$ cat src/rtl/spi_pkg.sv
// +--------------------------------------------------------------------------+
// | spi_pkg : SPI mode constants, CPOL/CPHA helpers and pin bundle type       |
// | Rev 1.0                                                                   |
// +--------------------------------------------------------------------------+
`default_nettype none

package spi_pkg;

    localparam int MODE0 = 0;
    localparam int MODE1 = 1;
    localparam int MODE2 = 2;
    localparam int MODE3 = 3;

    typedef struct packed {
        logic sck;
        logic cs;
        logic mosi;
    } spi_pins_t;

    function automatic logic spi_cpol(input int mode);
        return mode[1];
    endfunction

    function automatic logic spi_cpha(input int mode);
        return mode[0];
    endfunction

endpackage

`default_nettype wire

$ cat src/rtl/spi_sync.sv
// +--------------------------------------------------------------------------+
// | spi_sync : parametrised-width two-flop synchronizer with reset value      |
// | Rev 1.0                                                                   |
// +--------------------------------------------------------------------------+
`default_nettype none

module spi_sync #(
    parameter int               WIDTH   = 1,
    parameter logic [WIDTH-1:0] RST_VAL = '0
) (
    input  logic             clk_i,
    input  logic             rst_i,
    input  logic [WIDTH-1:0] d_i,
    output logic [WIDTH-1:0] q_o
);

    logic [WIDTH-1:0] meta_q;
    logic [WIDTH-1:0] sync_q;

    always_ff @(posedge clk_i) begin
        if (rst_i) begin
            meta_q <= RST_VAL;
            sync_q <= RST_VAL;
        end else begin
            meta_q <= d_i;
            sync_q <= meta_q;
        end
    end

    assign q_o = sync_q;

endmodule

`default_nettype wire

$ cat src/rtl/spi_slave_sync.sv
// +--------------------------------------------------------------------------+
// | spi_slave_sync : oversampled SPI slave; transmit path built only when     |
// | SPI_SLAVE_TX_EN is defined.                               Rev 1.0         |
// +--------------------------------------------------------------------------+
`default_nettype none

module spi_slave_sync
    import spi_pkg::*;
#(
    parameter int DATA_W    = 8,
    parameter int SPI_MODE  = 0,
    parameter int MSB_FIRST = 1
) (
    input  logic              CLK,
    input  logic              RST,
    input  logic              SPI_CLK,
    input  logic              SPI_CS,
    input  logic              SPI_RX,
    output logic [DATA_W-1:0] RX_DATA,
    output logic              RX_VALID,
    input  logic              RX_READY,
    output logic              RX_OVERRUN,
    output logic              SPI_TX
`ifdef SPI_SLAVE_TX_EN
    ,
    input  logic [DATA_W-1:0] TX_DATA,
    input  logic              TX_LOAD,
    output logic              TX_READY,
    output logic              TX_UNDERRUN
`endif
);

    localparam logic              CPOL  = spi_cpol(SPI_MODE);
    localparam logic              CPHA  = spi_cpha(SPI_MODE);
    localparam int                CNT_W = $clog2(DATA_W);
    localparam logic [CNT_W-1:0]  LAST  = CNT_W'(DATA_W - 1);

    spi_pins_t pins_raw;
    spi_pins_t pins_s;

    assign pins_raw.sck  = SPI_CLK;
    assign pins_raw.cs   = SPI_CS;
    assign pins_raw.mosi = SPI_RX;

    spi_sync #(
        .WIDTH   (3),
        .RST_VAL ({CPOL, 1'b1, 1'b0})
    ) u_sync (
        .clk_i (CLK),
        .rst_i (RST),
        .d_i   (pins_raw),
        .q_o   (pins_s)
    );

    logic              sck_prev_q;
    logic [1:0]        settle_q, settle_d;
    logic              armed_q, armed_d;
    logic [CNT_W-1:0]  cnt_q, cnt_d;
    logic [DATA_W-1:0] shreg_q, shreg_d;
    logic [DATA_W-1:0] rx_data_q, rx_data_d;
    logic              rx_valid_q, rx_valid_d;
    logic              rx_ovr_q, rx_ovr_d;

    logic              lead_e, trail_e, sample_e, active;
    logic [DATA_W-1:0] shin;

    always_comb begin
        lead_e   = CPOL ? (~pins_s.sck & sck_prev_q) : (pins_s.sck & ~sck_prev_q);
        trail_e  = CPOL ? (pins_s.sck & ~sck_prev_q) : (~pins_s.sck & sck_prev_q);
        sample_e = CPHA ? trail_e : lead_e;
        // Reception is only enabled once CS has been seen high after reset,
        // so a word aborted by reset cannot resume without a fresh CS fall.
        active   = armed_q & ~pins_s.cs;
        shin     = (MSB_FIRST != 0) ? {shreg_q[DATA_W-2:0], pins_s.mosi}
                                    : {pins_s.mosi, shreg_q[DATA_W-1:1]};
    end

    always_comb begin
        settle_d   = {settle_q[0], 1'b1};
        armed_d    = armed_q | (settle_q[1] & pins_s.cs);
        cnt_d      = cnt_q;
        shreg_d    = shreg_q;
        rx_data_d  = rx_data_q;
        rx_valid_d = rx_valid_q & ~RX_READY;
        rx_ovr_d   = 1'b0;
        if (!active) begin
            cnt_d   = '0;
            shreg_d = '0;
        end else if (sample_e) begin
            shreg_d = shin;
            if (cnt_q == LAST) begin
                cnt_d      = '0;
                rx_data_d  = shin;
                rx_valid_d = 1'b1;
                rx_ovr_d   = rx_valid_q & ~RX_READY;
            end else begin
                cnt_d = cnt_q + CNT_W'(1);
            end
        end
    end

    always_ff @(posedge CLK) begin
        if (RST) begin
            sck_prev_q <= CPOL;
            settle_q   <= '0;
            armed_q    <= 1'b0;
            cnt_q      <= '0;
            shreg_q    <= '0;
            rx_data_q  <= '0;
            rx_valid_q <= 1'b0;
            rx_ovr_q   <= 1'b0;
        end else begin
            sck_prev_q <= pins_s.sck;
            settle_q   <= settle_d;
            armed_q    <= armed_d;
            cnt_q      <= cnt_d;
            shreg_q    <= shreg_d;
            rx_data_q  <= rx_data_d;
            rx_valid_q <= rx_valid_d;
            rx_ovr_q   <= rx_ovr_d;
        end
    end

    assign RX_DATA    = rx_data_q;
    assign RX_VALID   = rx_valid_q;
    assign RX_OVERRUN = rx_ovr_q;

`ifdef SPI_SLAVE_TX_EN
    logic              cs_prev_q;
    logic [DATA_W-1:0] hold_q, hold_d;
    logic              hold_full_q, hold_full_d;
    logic [DATA_W-1:0] txsh_q, txsh_d;
    logic              undr_q, undr_d;
    logic              shift_e, word_start;

    always_comb begin
        shift_e     = CPHA ? lead_e : trail_e;
        // A new word begins on the first shift edge after a completed word;
        // with CPHA=0 the first word must already be on MISO at CS fall.
        word_start  = active & ((shift_e & (cnt_q == '0)) | (~CPHA & cs_prev_q));
        hold_d      = hold_q;
        hold_full_d = hold_full_q;
        txsh_d      = txsh_q;
        undr_d      = 1'b0;
        if (!active) begin
            txsh_d = '0;
        end else if (word_start) begin
            txsh_d      = hold_full_q ? hold_q : '0;
            hold_full_d = 1'b0;
            undr_d      = ~hold_full_q;
        end else if (shift_e) begin
            txsh_d = (MSB_FIRST != 0) ? (txsh_q << 1) : (txsh_q >> 1);
        end
        if (TX_LOAD && !hold_full_q) begin
            hold_d      = TX_DATA;
            hold_full_d = 1'b1;
        end
    end

    always_ff @(posedge CLK) begin
        if (RST) begin
            cs_prev_q   <= 1'b1;
            hold_q      <= '0;
            hold_full_q <= 1'b0;
            txsh_q      <= '0;
            undr_q      <= 1'b0;
        end else begin
            cs_prev_q   <= pins_s.cs;
            hold_q      <= hold_d;
            hold_full_q <= hold_full_d;
            txsh_q      <= txsh_d;
            undr_q      <= undr_d;
        end
    end

    assign SPI_TX      = active & ((MSB_FIRST != 0) ? txsh_q[DATA_W-1] : txsh_q[0]);
    assign TX_READY    = ~hold_full_q;
    assign TX_UNDERRUN = undr_q;
`else
    assign SPI_TX = 1'b0;
`endif

endmodule

`default_nettype wire

$ cat config.mk
export PLATFORM = ihp-sg13g2
export DESIGN_NAME = spi_slave_sync
export DESIGN_NICKNAME = d
export VERILOG_FILES = /design/src/rtl/spi_pkg.sv /design/src/rtl/spi_sync.sv /design/src/rtl/spi_slave_sync.sv
export SDC_FILE = /design/constraint.sdc
export NUM_CORES = 1
export LEC_CHECK = 0
export BUFFER_PORTS_ARGS = -buffer_cell sg13g2_buf_2
export CAP_MARGIN = 20
export CORE_MARGIN = 20
export CORE_UTILIZATION = 50
export CTS_CLUSTER_DIAMETER = 120
export DETAILED_ROUTE_END_ITERATION = 8
export PLACE_DENSITY = 0.76
export REMOVE_ABC_BUFFERS = 1
export SLEW_MARGIN = 20
export SYNTH_ARGS = -nofsm -noshare
export SYNTH_HDL_FRONTEND = slang
export SYNTH_HIERARCHICAL = 1
export SYNTH_SLANG_ARGS = --single-unit
$ cat constraint.sdc
create_clock -name CLK -period 0.8 [get_ports CLK]
set_input_delay 0.16 -clock CLK [delete_from_list [all_inputs] [get_ports CLK]]
set_output_delay 0.16 -clock CLK [all_outputs]
set_load 0.005 [all_outputs]
## Word-level counts from Yosys, hierarchy flattened

Index checks and enable logic that the tools add are counted.
W data, S select, Z words.

- Register bits: 30
- Input port bits: 6
- Output and inout bits: 11

- Add/subtract/negate cells: 1
- Eq/ne operators: 1
- Multiplexer cells: 5
- Bitwise operators: 11
- Reductions and logical operators: 3

Operators with widths:

| kind | number |
|---|---|
| $not A1 Y1 | 6 |
| $and A1 B1 Y1 | 4 |
| $mux W1 | 4 |
| $reduce_or A4 Y1 | 1 |
| $add A3 B1 Y3 const B | 1 |
| $eq A3 B3 Y1 const B | 1 |
| $mux W3 | 1 |
| $reduce_and A3 Y1 | 1 |
| $reduce_or A2 Y1 | 1 |
| $or A1 B1 Y1 | 1 |

## Logic depth before layout (Yosys ltp)

Gate-level depths: netlist (run 1).

- Word-level depth: 5
- Gate-level depth with buffers: 5

## By module

The synthesis (run 1) kept the hierarchy.

Modules (own cells, without submodules):

| module | instances | cells each | area each (µm²) | seq. area each (µm²) |
|---|---|---|---|---|
| spi_slave_sync | 1 | 100 | 1946.9 | 1175.7 |
| spi_sync | 1 | 13 | 355.6 | 293.9 |

## Worst setup path before layout (run 1)

OpenSTA, ideal clock, no wires.

- Path type: register to register
- From: register u_sync.sync_q[2], in the netlist u_sync/q_o[2]
- To: register rx_data_q[0], in the netlist RX_DATA[0]
- Setup time: 0.122 ns
- Arrival: 0.792 ns
- Required time: 0.678 ns
- Path slack: -0.114 ns
- Cell stages (with the launch flop): 6
- Buffers on the path: 2
- Period minus slack after synthesis: 0.914 ns
- Cell sequence: dfrbpq_1 -> nor2b_2 -> buf_8 -> and4_1 -> buf_8 -> mux2_1

- Word-level cells in the longest chain between the ends: 2

Ends and longest elaborated chain:

| item | RTL line | RTL |
|---|---|---|
| from (decl) | spi_sync.sv:18 | `logic [WIDTH-1:0] sync_q;` |
| from (signal assigned) | spi_sync.sv:26 | `sync_q <= meta_q;` |
| $and A1 B1 Y1 | - |  |
| $reduce_and A3 Y1 (no source line) | - |  |
| to (signal assigned) | spi_slave_sync.sv:118 | `rx_data_q <= rx_data_d;` |
| to (decl) | spi_slave_sync.sv:60 | `logic [DATA_W-1:0] rx_data_q, rx_data_d;` |

No other way between the ends.
A chain may end at the register's enable or synchronous reset.

## Worst setup path in the final report (run 1)

Same ends and word-level chain as after synthesis.

==> flow_summary.json, run 1 <==
{
  "fin_worst_skew_ns": 0.00522,
  "postRouteAntennaNets": 0,
  "synth_area_mm2": 0.00230,
  "power_frac_comb_pct": 2.9,
  "yosysMostFrequentCell": "dfrbpq_1",
  "fmax_ghz": 1.19,
  "tightest_slew_ns": 0.197,
  "synth_area_leaders": "dfrbpq_1 (64%), nor2b_1 (9.1%), mux2_1 (6.3%)",
  "min_period_ns": 0.840,
  "hold_violations": 0,
  "setup_violations": 8,
  "crit_path_start_kind": "flop",
  "ys.warnings.count": 4,
  "cp-startpoint": "u_sync/q_o[2]$_SDFF_PP0_",
  "core_area_mm2": 0.00435,
  "slew_violations": 0,
  "status": "complete, but fails checks",
  "p_per_area_mw_per_mm2": 938,
  "ys_seq_elements": 30,
  "post_synth_num_cell_types": 22,
  "nFillCells": 226,
  "fin_crit_sh_pct": 105,
  "synth_area_leader_cell": "dfrbpq_1",
  "cts_buffer_depth": 2,
  "cp_data_arrival_time_ns": 0.96,
  "wl_metal2_mm": 1.91,
  "wl_per_cell_um": 18.3,
  "layout-drive-gt1-share_pct": 17.8,
  "power.internal_uw": 2290,
  "gr-total-overflow": 0,
  "routed_wl_mm": 3.30,
  "hp-class": "primary input to flop",
  "areaGrowthSynthToFinish_pct": 23.6,
  "slew_headroom_pct": 92.1,
  "cts.reportedPaths.clkPinSlew_ns": 0.05,
  "hold_start": "SPI_RX",
  "routabilityCongestion": 0.481,
  "place_worst_setup_slack_ns": -0.0745,
  "critPathKind": "flop to flop",
  "drcViolationCount": 0,
  "hpwl_mm": 2.55,
  "cts_root_buffer": "buf_2",
  "cts_tree": "done",
  "max-cap-violations": 0,
  "ios": 17,
  "antenna_cells": 0,
  "drv_fanout": 0,
  "metal4_wirelength_um": 42,
  "final_area_mm2": 0.00284,
  "power_uw": 2670,
  "post-route-util_pct": 65.4,
  "grt_pass1_wl_mm": 5.28,
  "die_area_mm2": 0.0116,
  "end_kind": "flop",
  "port_buffers": 15,
  "violations": "setup timing",
  "routed-wl-metal3_mm": 1.34,
  "dpl_cell_area_mm2": 0.00271,
  "tap_cells": 0,
  "cts_made_buffers": 9,
  "register_area_mm2": 0.00147,
  "rows": 17,
  "die_w_um": 108,
  "dr.pass1.iters": 4,
  "holdWs_ns": 0.0782,
  "syn_inst": 113,
  "synth_ff_type": "dfrbpq_1",
  "seq_power_share_pct": 76.4,
  "avgSynthCellArea_um2": 20.4,
  "clk_latency_ns": 0.23,
  "track_usage_pct": 4.47,
  "swShare_pct": 14.0,
  "switchingPower_uw": 375,
  "clockPowerShare_pct": 20.7,
  "grt_start_max_net_pins": 9,
  "ir_drop_uv": 6780,
  "synth_common_cells": "dfrbpq_1 (30), nor2b_1 (23), nand2_1 (15)",
  "die_y_um": 108,
  "vias": 852,
  "yosysSeqAreaShare_pct": 63.8,
  "drt_iter0_drc": 48,
  "clock-sinks": 30,
  "synth.top_cell.area_share_pct": 63.8,
  "grt_pass1_vias": 889,
  "multiInputGateArea_um2": 735,
  "leakage_uw": 0.106,
  "cts-htree-levels": 3,
  "start_util_pct": 52.9,
  "timing.rr.start": "u_sync/q_o[2]$_SDFF_PP0_",
  "rsz0062_at_grt": "true",
  "setup_ws_ns": -0.0403,
  "antenna_found_initial": 0,
  "via_per_inst": 4.73,
  "crit_required_ns": 0.92,
  "final_net_count": 186,
  "worst-path-max-fanout": 8
}
## cells by family after synthesis
group / after synthesis / share of synthesized area, %
flip-flops: 30 / 63.8
AO/OA/AOI/OAI: 11 / 4.33
XOR/XNOR: 2 / 1.26
multiplexers: 8 / 6.30
other: 3 / 0.946
AND/OR/NAND/NOR: 52 / 19.9
buffers and inverters: 7 / 3.47
## final cells by class
type / count / share of cell area [%]
clock buffer: 9 / 2.87
timing repair buffer: 33 / 11.0
multi-input combinational: 73 / 25.8
sequential: 30 / 51.7
clock inverter: 2 / 0.383
inverter: 2 / 0.383
tie: 31 / 7.91
## final timing paths
path / to / slack, ns / cells after the start
worst max-delay path: RX_DATA[0]$_SDFFE_PP0P_ / -0.04 / 4
worst max register to register: RX_DATA[0]$_SDFFE_PP0P_ / -0.04 / 4
worst min register to register: u_sync/q_o[0]$_SDFF_PP0_ / 0.27 / 1
worst min-delay path: u_sync/meta_q[0]$_SDFF_PP0_ / 0.08 / 2
## sequential cells by signal, indices dropped and copies added, names as in the netlist
register / count
cnt_q: 3
sck_prev_q: 1
RX_VALID: 1
RX_OVERRUN: 1
u_sync/q_o: 3
shreg_q: 7
u_sync/meta_q: 3
RX_DATA: 8
armed_q: 1
settle_q: 2
## critical path: stages (launching register included)
cell,delay (ns)
dfrbpq_1,0.19
nor2b_2,0.11
and4_1,0.18
buf_8,0.10
mux2_1,0.16
## cell usage in the layout (no fill, tap or decap)
| cell | count |
|---|---|
| dfrbpq_1 | 30 |
| tiehi | 30 |
| buf_2 | 27 |
| nor2b_1 | 22 |
| nand2_1 | 15 |
| buf_1 | 12 |
| a21oi_1 | 10 |
| mux2_1 | 8 |
| inv_1 | 4 |
| nor2_1 | 3 |
| nor2b_2 | 2 |
| xnor2_1 | 2 |
| nand2b_1 | 2 |
| buf_8 | 2 |
| or2_1 | 2 |
| nand3b_1 | 1 |
| o21ai_1 | 1 |
| or3_1 | 1 |
| and2_1 | 1 |
| and4_1 | 1 |
| nand4_1 | 1 |
| nor3_1 | 1 |
| tielo | 1 |
| buf_4 | 1 |
## power groups by stage
stage / sequential, uW / clock, uW / combinational, uW
CTS: 2040 / 577 / 71.0
global placement: 2070 / 0 / 68.3
global route: 2040 / 635 / 87.4
detailed placement: 2070 / 0 / 69.7
finish: 2040 / 552 / 77.1
floorplan: 2060 / 0 / 35.5
## through the flow
step / TNS [ns] / std cells
CTS: -0.313 / 178
finish: -0.263 / 180
floorplan: -1.59 / 136
global placement: -0.272 / 167
detailed placement: -0.567 / 167
global route: -0.850 / 180
## per-layer routing
layer   vias to the layer above  global-route usage (%)  part of all wire, %
Metal5                        -                       0                    0
Metal4                        0                       0                  1.3
Metal3                        8                    6.35                   41
Metal2                      357                    12.3                   58
Metal1                      487                       -                    -
## what timing repair did
| action | CTS | global route |
|---|---|---|
| hold buffers | 0 | 0 |
| resized for setup | 1 | 4 |
| setup buffers | 0 | 2 |
| setup endpoints to repair | 16 | 19 |
| pin swaps | 1 | 4 |
Note: power is estimated with default switching activity, not from simulation.
==> run 2: changes to the inputs <==
--- a/config.mk
+++ b/config.mk
@@ -7,3 +7,3 @@
 export LEC_CHECK = 0
-export BUFFER_PORTS_ARGS = -buffer_cell sg13g2_buf_2
+export BUFFER_PORTS_ARGS = -buffer_cell sg13g2_buf_4
 export CAP_MARGIN = 20
@@ -14,3 +14,2 @@
 export PLACE_DENSITY = 0.76
-export REMOVE_ABC_BUFFERS = 1
 export SLEW_MARGIN = 20
--- a/constraint.sdc
+++ b/constraint.sdc
@@ -3,2 +3,2 @@
 set_output_delay 0.16 -clock CLK [all_outputs]
-set_load 0.005 [all_outputs]
+set_load 0.1 [all_outputs]
==> flow_summary.json, run 2 (synthesis results as in run 1) <==
{
  "antenna_cells": 0,
  "layout-drive-gt1-share_pct": 24.3,
  "cts_root_buffer": "buf_2",
  "die_area_mm2": 0.0116,
  "placedCellCount": 164,
  "status": "complete, but fails checks",
  "setup_violations": 10,
  "path_delay_family": "simple AND/OR/NAND/NOR gates",
  "min_period_ns": 0.850,
  "tightest_slew_ns": 0.187,
  "cp_data_arrival_time_ns": 0.97,
  "areaGrowthSynthToFinish_pct": 31.9,
  "drcViolationCount": 0,
  "place_worst_setup_slack_ns": -0.0427,
  "crit_required_ns": 0.92,
  "rows": 17,
  "tap_cells": 0,
  "setup_ws_ns": -0.0497,
  "postRouteAntennaNets": 0,
  "post-route-util_pct": 69.8,
  "dr.pass1.iters": 4,
  "gr-total-overflow": 0,
  "drt_iter0_drc": 41,
  "final_common_cell": "tiehi",
  "final_net_count": 183,
  "start_util_pct": 52.9,
  "cts_buffer_depth": 2,
  "ir_drop_uv": 6800,
  "critical-path-max-stage-delay_ns": 0.19,
  "core_area_mm2": 0.00435,
  "fin_worst_skew_ns": 0.00774,
  "hp-class": "primary input to flop",
  "grt_pass1_vias": 917,
  "ios": 17,
  "cts_tree": "done",
  "fmax_ghz": 1.18,
  "worst-path-max-fanout": 8,
  "clock-sinks": 30,
  "die_w_um": 108,
  "clk_latency_ns": 0.24,
  "crit_path_start_kind": "flop",
  "crit_chain": "nor2b_2 > and4_1 > buf_8 > mux2_1",
  "leakage_uw": 0.102,
  "p_per_area_mw_per_mm2": 885,
  "wl_per_cell_um": 19.4,
  "drv_fanout": 0,
  "cts.reportedPaths.clkPinSlew_ns": 0.05,
  "slew_violations": 0,
  "fin_crit_sh_pct": 106,
  "cp_num_buf_inv": 1,
  "final_cell_mix": "tiehi (30), dfrbpq_1 (28), nor2b_1 (22), buf_2 (15), nand2_1 (13)",
  "port_buffers": 15,
  "antenna_found_initial": 0,
  "slew_headroom_pct": 92.5,
  "track_usage_pct": 4.58,
  "finalSetupTns_ns": -0.353,
  "hpwl_mm": 2.56,
  "cts_made_buffers": 9,
  "grt_pass1_wl_mm": 5.42,
  "critPathKind": "flop to flop",
  "grt_start_max_net_pins": 9,
  "routabilityCongestion": 0.487,
  "power_uw": 2690,
  "vias": 856,
  "cpMaxStageDelayCell": "dfrbpq_1",
  "rsz0062_at_grt": "true",
  "end_kind": "flop",
  "cts-htree-levels": 3,
  "via_per_inst": 4.84,
  "die_y_um": 108,
  "instances_no_fill": 177,
  "hold_violations": 0,
  "largest_reg_flops": 8,
  "max-cap-violations": 0,
  "routed_wl_mm": 3.43,
  "violations": "setup timing"
}
run 2: repair_timing:
action / CTS / global route
setup buffers: 0 / 2
hold endpoints to repair: 0 / 0
pin swaps: 3 / 5
gates resized for setup: 2 / 20
hold buffers: 0 / 0
setup endpoints to repair: 11 / 27
run 2: worst paths after layout:
path,cells past startpoint,slack (ns),from,end
setup / recovery,4,-0.05,u_sync/q_o[2]$_SDFF_PP0_,RX_DATA[7]$_SDFFE_PP0P_
hold / removal,2,0.07,SPI_CLK,u_sync/meta_q[2]$_SDFF_PP0_
setup reg to reg,4,-0.05,u_sync/q_o[2]$_SDFF_PP0_,RX_DATA[7]$_SDFFE_PP0P_
hold reg to reg,1,0.26,u_sync/meta_q[0]$_SDFF_PP0_,u_sync/q_o[0]$_SDFF_PP0_
run 2: final cells by class:
class | count | area (um^2)
Inverter | 2 | 10.9
Clock buffer | 9 | 81.6
Timing Repair Buffer | 30 | 483
Sequential cell | 30 | 1470
Fill cell | 203 | 1310
Clock inverter | 2 | 10.9
Tie cell | 31 | 225
Multi-Input combinational cell | 73 | 753
run 2: metal layers:
layer,vias up,global-route usage (%),wire length (um)
Metal4,0,0,36
Metal5,-,0,0
Metal2,364,11.9,1920
Metal3,8,7.03,1480
Metal1,484,-,-
run 2: power breakdown:
group          switching (uW)  internal (uW)
clock network             323            227
registers                5.11           2030
logic                    54.3           43.9
run 2: metrics by stage:
| stage | hold WS [ns] | area [um^2] |
|---|---|---|
| after floorplan | 0.213 | 2510 |
| after global placement | 0.250 | 2770 |
| after detailed placement | 0.254 | 2770 |
| after CTS | 0.0661 | 2880 |
| after global routing | 0.0433 | 3040 |
| final | 0.0731 | 3040 |
run 2: worst register-to-register path, stage delays in order, from the launching register on:
cell      delay, ns
dfrbpq_1       0.19
nor2b_2        0.13
and4_1         0.17
buf_8          0.10
mux2_1         0.16
==> run 3: changes to the inputs <==
Settings changed: ABC_AREA set to 1.
==> flow_summary.json, run 3 <==
{
  "whs_endpoint": "u_sync/meta_q[0]$_SDFF_PP0_",
  "holdWs_ns": 0.0598,
  "via_per_inst": 4.85,
  "ir_drop_uv": 4640,
  "routed_wl_mm": 3.82,
  "final_common_cell": "tiehi",
  "synth.top_cell.area_share_pct": 63.9,
  "path_delay_family": "simple AND/OR/NAND/NOR gates",
  "synth_compound_area_share_pct": 7.10,
  "layout-drive-gt1-share_pct": 26.2,
  "track_usage_pct": 5.07,
  "fmax_ghz": 1.15,
  "fin_worst_skew_ns": 0.00798,
  "setup_violations": 8,
  "avgSynthCellArea_um2": 17.5,
  "p_per_area_mw_per_mm2": 889,
  "cp_data_arrival_time_ns": 0.99,
  "drv_fanout": 0,
  "cts_made_buffers": 9,
  "clk_latency_ns": 0.25,
  "yosysSeqAreaShare_pct": 63.9,
  "cp_num_buf_inv": 2,
  "violations": "setup timing",
  "slew_violations": 0,
  "syn_inst": 131,
  "rsz0062_at_grt": "true",
  "synth_area_leader_cell": "dfrbpq_1",
  "timing.rr.start": "u_sync/q_o[1]$_SDFF_PP1_",
  "worst_hold_path.num_cells": 3,
  "drt_iter0_drc": 90,
  "synth-simple-area-share_pct": 21.7,
  "crit_path_start_kind": "flop",
  "hpwl_mm": 2.63,
  "max-cap-violations": 0,
  "synthMuxAreaShare_pct": 0,
  "die_y_um": 108,
  "cts-htree-levels": 3,
  "grt_start_max_net_pins": 9,
  "tightest_slew_ns": 0.129,
  "rr_worst_depth": 7,
  "cpMaxStageDelayCell": "dfrbpq_2",
  "critical-path-max-stage-delay_ns": 0.19,
  "cts_root_buffer": "buf_2",
  "crit_chain": "inv_2 > nand2_2 > nor2_2 > nand2_2 > buf_8 > nand2b_1 > nor2b_2",
  "post_synth_num_cell_types": 20,
  "place_worst_setup_slack_ns": -0.00964,
  "areaGrowthSynthToFinish_pct": 36.6,
  "cts_buffer_depth": 2,
  "ys_seq_elements": 30,
  "grt_pass1_wl_mm": 5.91,
  "nFillCells": 200,
  "final_cell_mix": "tiehi (30), dfrbpq_1 (25), inv_1 (19), buf_8 (14), buf_2 (12)",
  "final_net_count": 203,
  "synth_area_leaders": "dfrbpq_1 (64%), nor2b_1 (4.7%), inv_1 (4.3%)",
  "leakage_uw": 0.0946,
  "end_kind": "flop",
  "grt_use_metal4_pct": 0,
  "start_util_pct": 53.2,
  "synth_common_cells": "dfrbpq_1 (30), inv_1 (18), nand2_1 (13)",
  "postRouteAntennaNets": 0,
  "reg2reg_slack_ns": -0.07,
  "gr-total-overflow": 0,
  "synth_comb_area_leader": "simple AND/OR/NAND/NOR gates",
  "clock-sinks": 30,
  "hp-class": "primary input to flop",
  "cts_tree": "done",
  "core_area_mm2": 0.00432,
  "fin_crit_sh_pct": 109,
  "placedCellCount": 184,
  "crit_required_ns": 0.92,
  "die_area_mm2": 0.0116,
  "wl_per_cell_um": 18.9,
  "slew_headroom_pct": 94.9,
  "grt_util_metal3_pct": 7.19,
  "ys.warnings.count": 4,
  "antenna_found_initial": 0,
  "drcViolationCount": 0,
  "port_buffers": 15,
  "vias": 979,
  "ios": 17,
  "antenna_cells": 0,
  "die_w_um": 108,
  "routabilityCongestion": 0.473,
  "crit_top_cell": "nand2_2",
  "status": "complete, but fails checks",
  "tap_cells": 0,
  "synth-xor-area-share_pct": 0.631,
  "rows": 17,
  "hold_start": "SPI_RX",
  "instances_no_fill": 202,
  "critPathKind": "flop to flop",
  "dr.pass1.iters": 4,
  "rr_endpoint": "RX_DATA[0]$_SDFFE_PP0P_",
  "largest_reg_flops": 8,
  "hold_violations": 0,
  "synth_ff_type": "dfrbpq_1",
  "synth_area_mm2": 0.00230,
  "grtUsagemetal2_pct": 14.0,
  "worst-path-max-fanout": 3,
  "grt_busiest_layer": "Metal2",
  "min_period_ns": 0.873,
  "cts.reportedPaths.clkPinSlew_ns": 0.05,
  "grt_pass1_vias": 992,
  "yosysMostFrequentCell": "dfrbpq_1",
  "setup_ws_ns": -0.0731
}
run 3: cell count changes after synthesis, sizes merged, moves of 2 or more:
cell / delta
inv: +18
nor2b: -11
mux2: -8
nand3: +8
o21ai: +8
nand2b: +6
nor2: +6
buf: -3
nand2: +2
or2: -2
run 3: worst max path at each step:
stage / start / endpoint / depth (start not counted)
after floorplan: u_sync/q_o[2]$_SDFF_PP0_ / RX_DATA[0]$_SDFFE_PP0P_ / 5
after global placement: u_sync/q_o[1]$_SDFF_PP1_ / RX_DATA[4]$_SDFFE_PP0P_ / 7
after detailed placement: cnt_q[0]$_SDFFE_PP0P_ / RX_DATA[3]$_SDFFE_PP0P_ / 6
after CTS: RX_DATA[3]$_SDFFE_PP0P_ / RX_DATA[3] / 1
after global routing: u_sync/q_o[1]$_SDFF_PP1_ / RX_DATA[0]$_SDFFE_PP0P_ / 7
final: u_sync/q_o[1]$_SDFF_PP1_ / RX_DATA[0]$_SDFFE_PP0P_ / 7
run 3: per-layer routing:
metal,share of wire (%),wire (um),vias to the layer above
Metal1,-,-,535
Metal3,36,1370,12
Metal5,0.60,23,-
Metal2,62,2370,430
Metal4,1.4,54,2
run 3: logic make-up after synthesis:
family / Yosys count
AND/OR/NAND/NOR: 57
flip-flops: 30
buffers and inverters: 22
AO/OA/AOI/OAI: 18
other: 3
XOR/XNOR: 1
run 3: power by group:
part | internal (uW) | switching (uW)
sequential | 2030 | 5.83
clock | 297 | 368
combinational | 31.2 | 58.5
run 3: worst reg2reg max path, stage delays in order (launching register included):
cell and delay (ns):
dfrbpq_2 0.19, inv_2 0.03, nand2_2 0.06, nor2_2 0.11
nand2_2 0.11, buf_8 0.10, nand2b_1 0.04, nor2b_2 0.11
run 3: what timing repair did:
item,in CTS,in global routing
gates cloned,0,0
resized for setup,4,18
hold buffers,0,0
hold endpoints to repair,0,0
pin swaps,2,1
setup buffers,1,1
setup endpoints to repair,8,25
run 3: cell type report:
cell class	instances	area (um^2)	area share, %
tie cells	31	225	7.16
multi-input cells	76	695	22.1
flip-flops and latches	30	1480	47.1
clock inverters	2	10.9	0.347
inverters	20	118	3.76
clock buffers	14	118	3.76
repair buffers	29	495	15.8
run 3: through the flow:
step	TNS (ns)	total power, uW	utilization, %	cell area (um^2)
after floorplan	-0.234	2120	-	2500
after global placement	0	2150	66.3	2860
after detailed placement	-0.0176	2150	66.3	2860
after CTS	0	2810	69.7	3010
after global routing	-0.888	2890	72.7	3140
final	-0.376	2790	72.7	3140
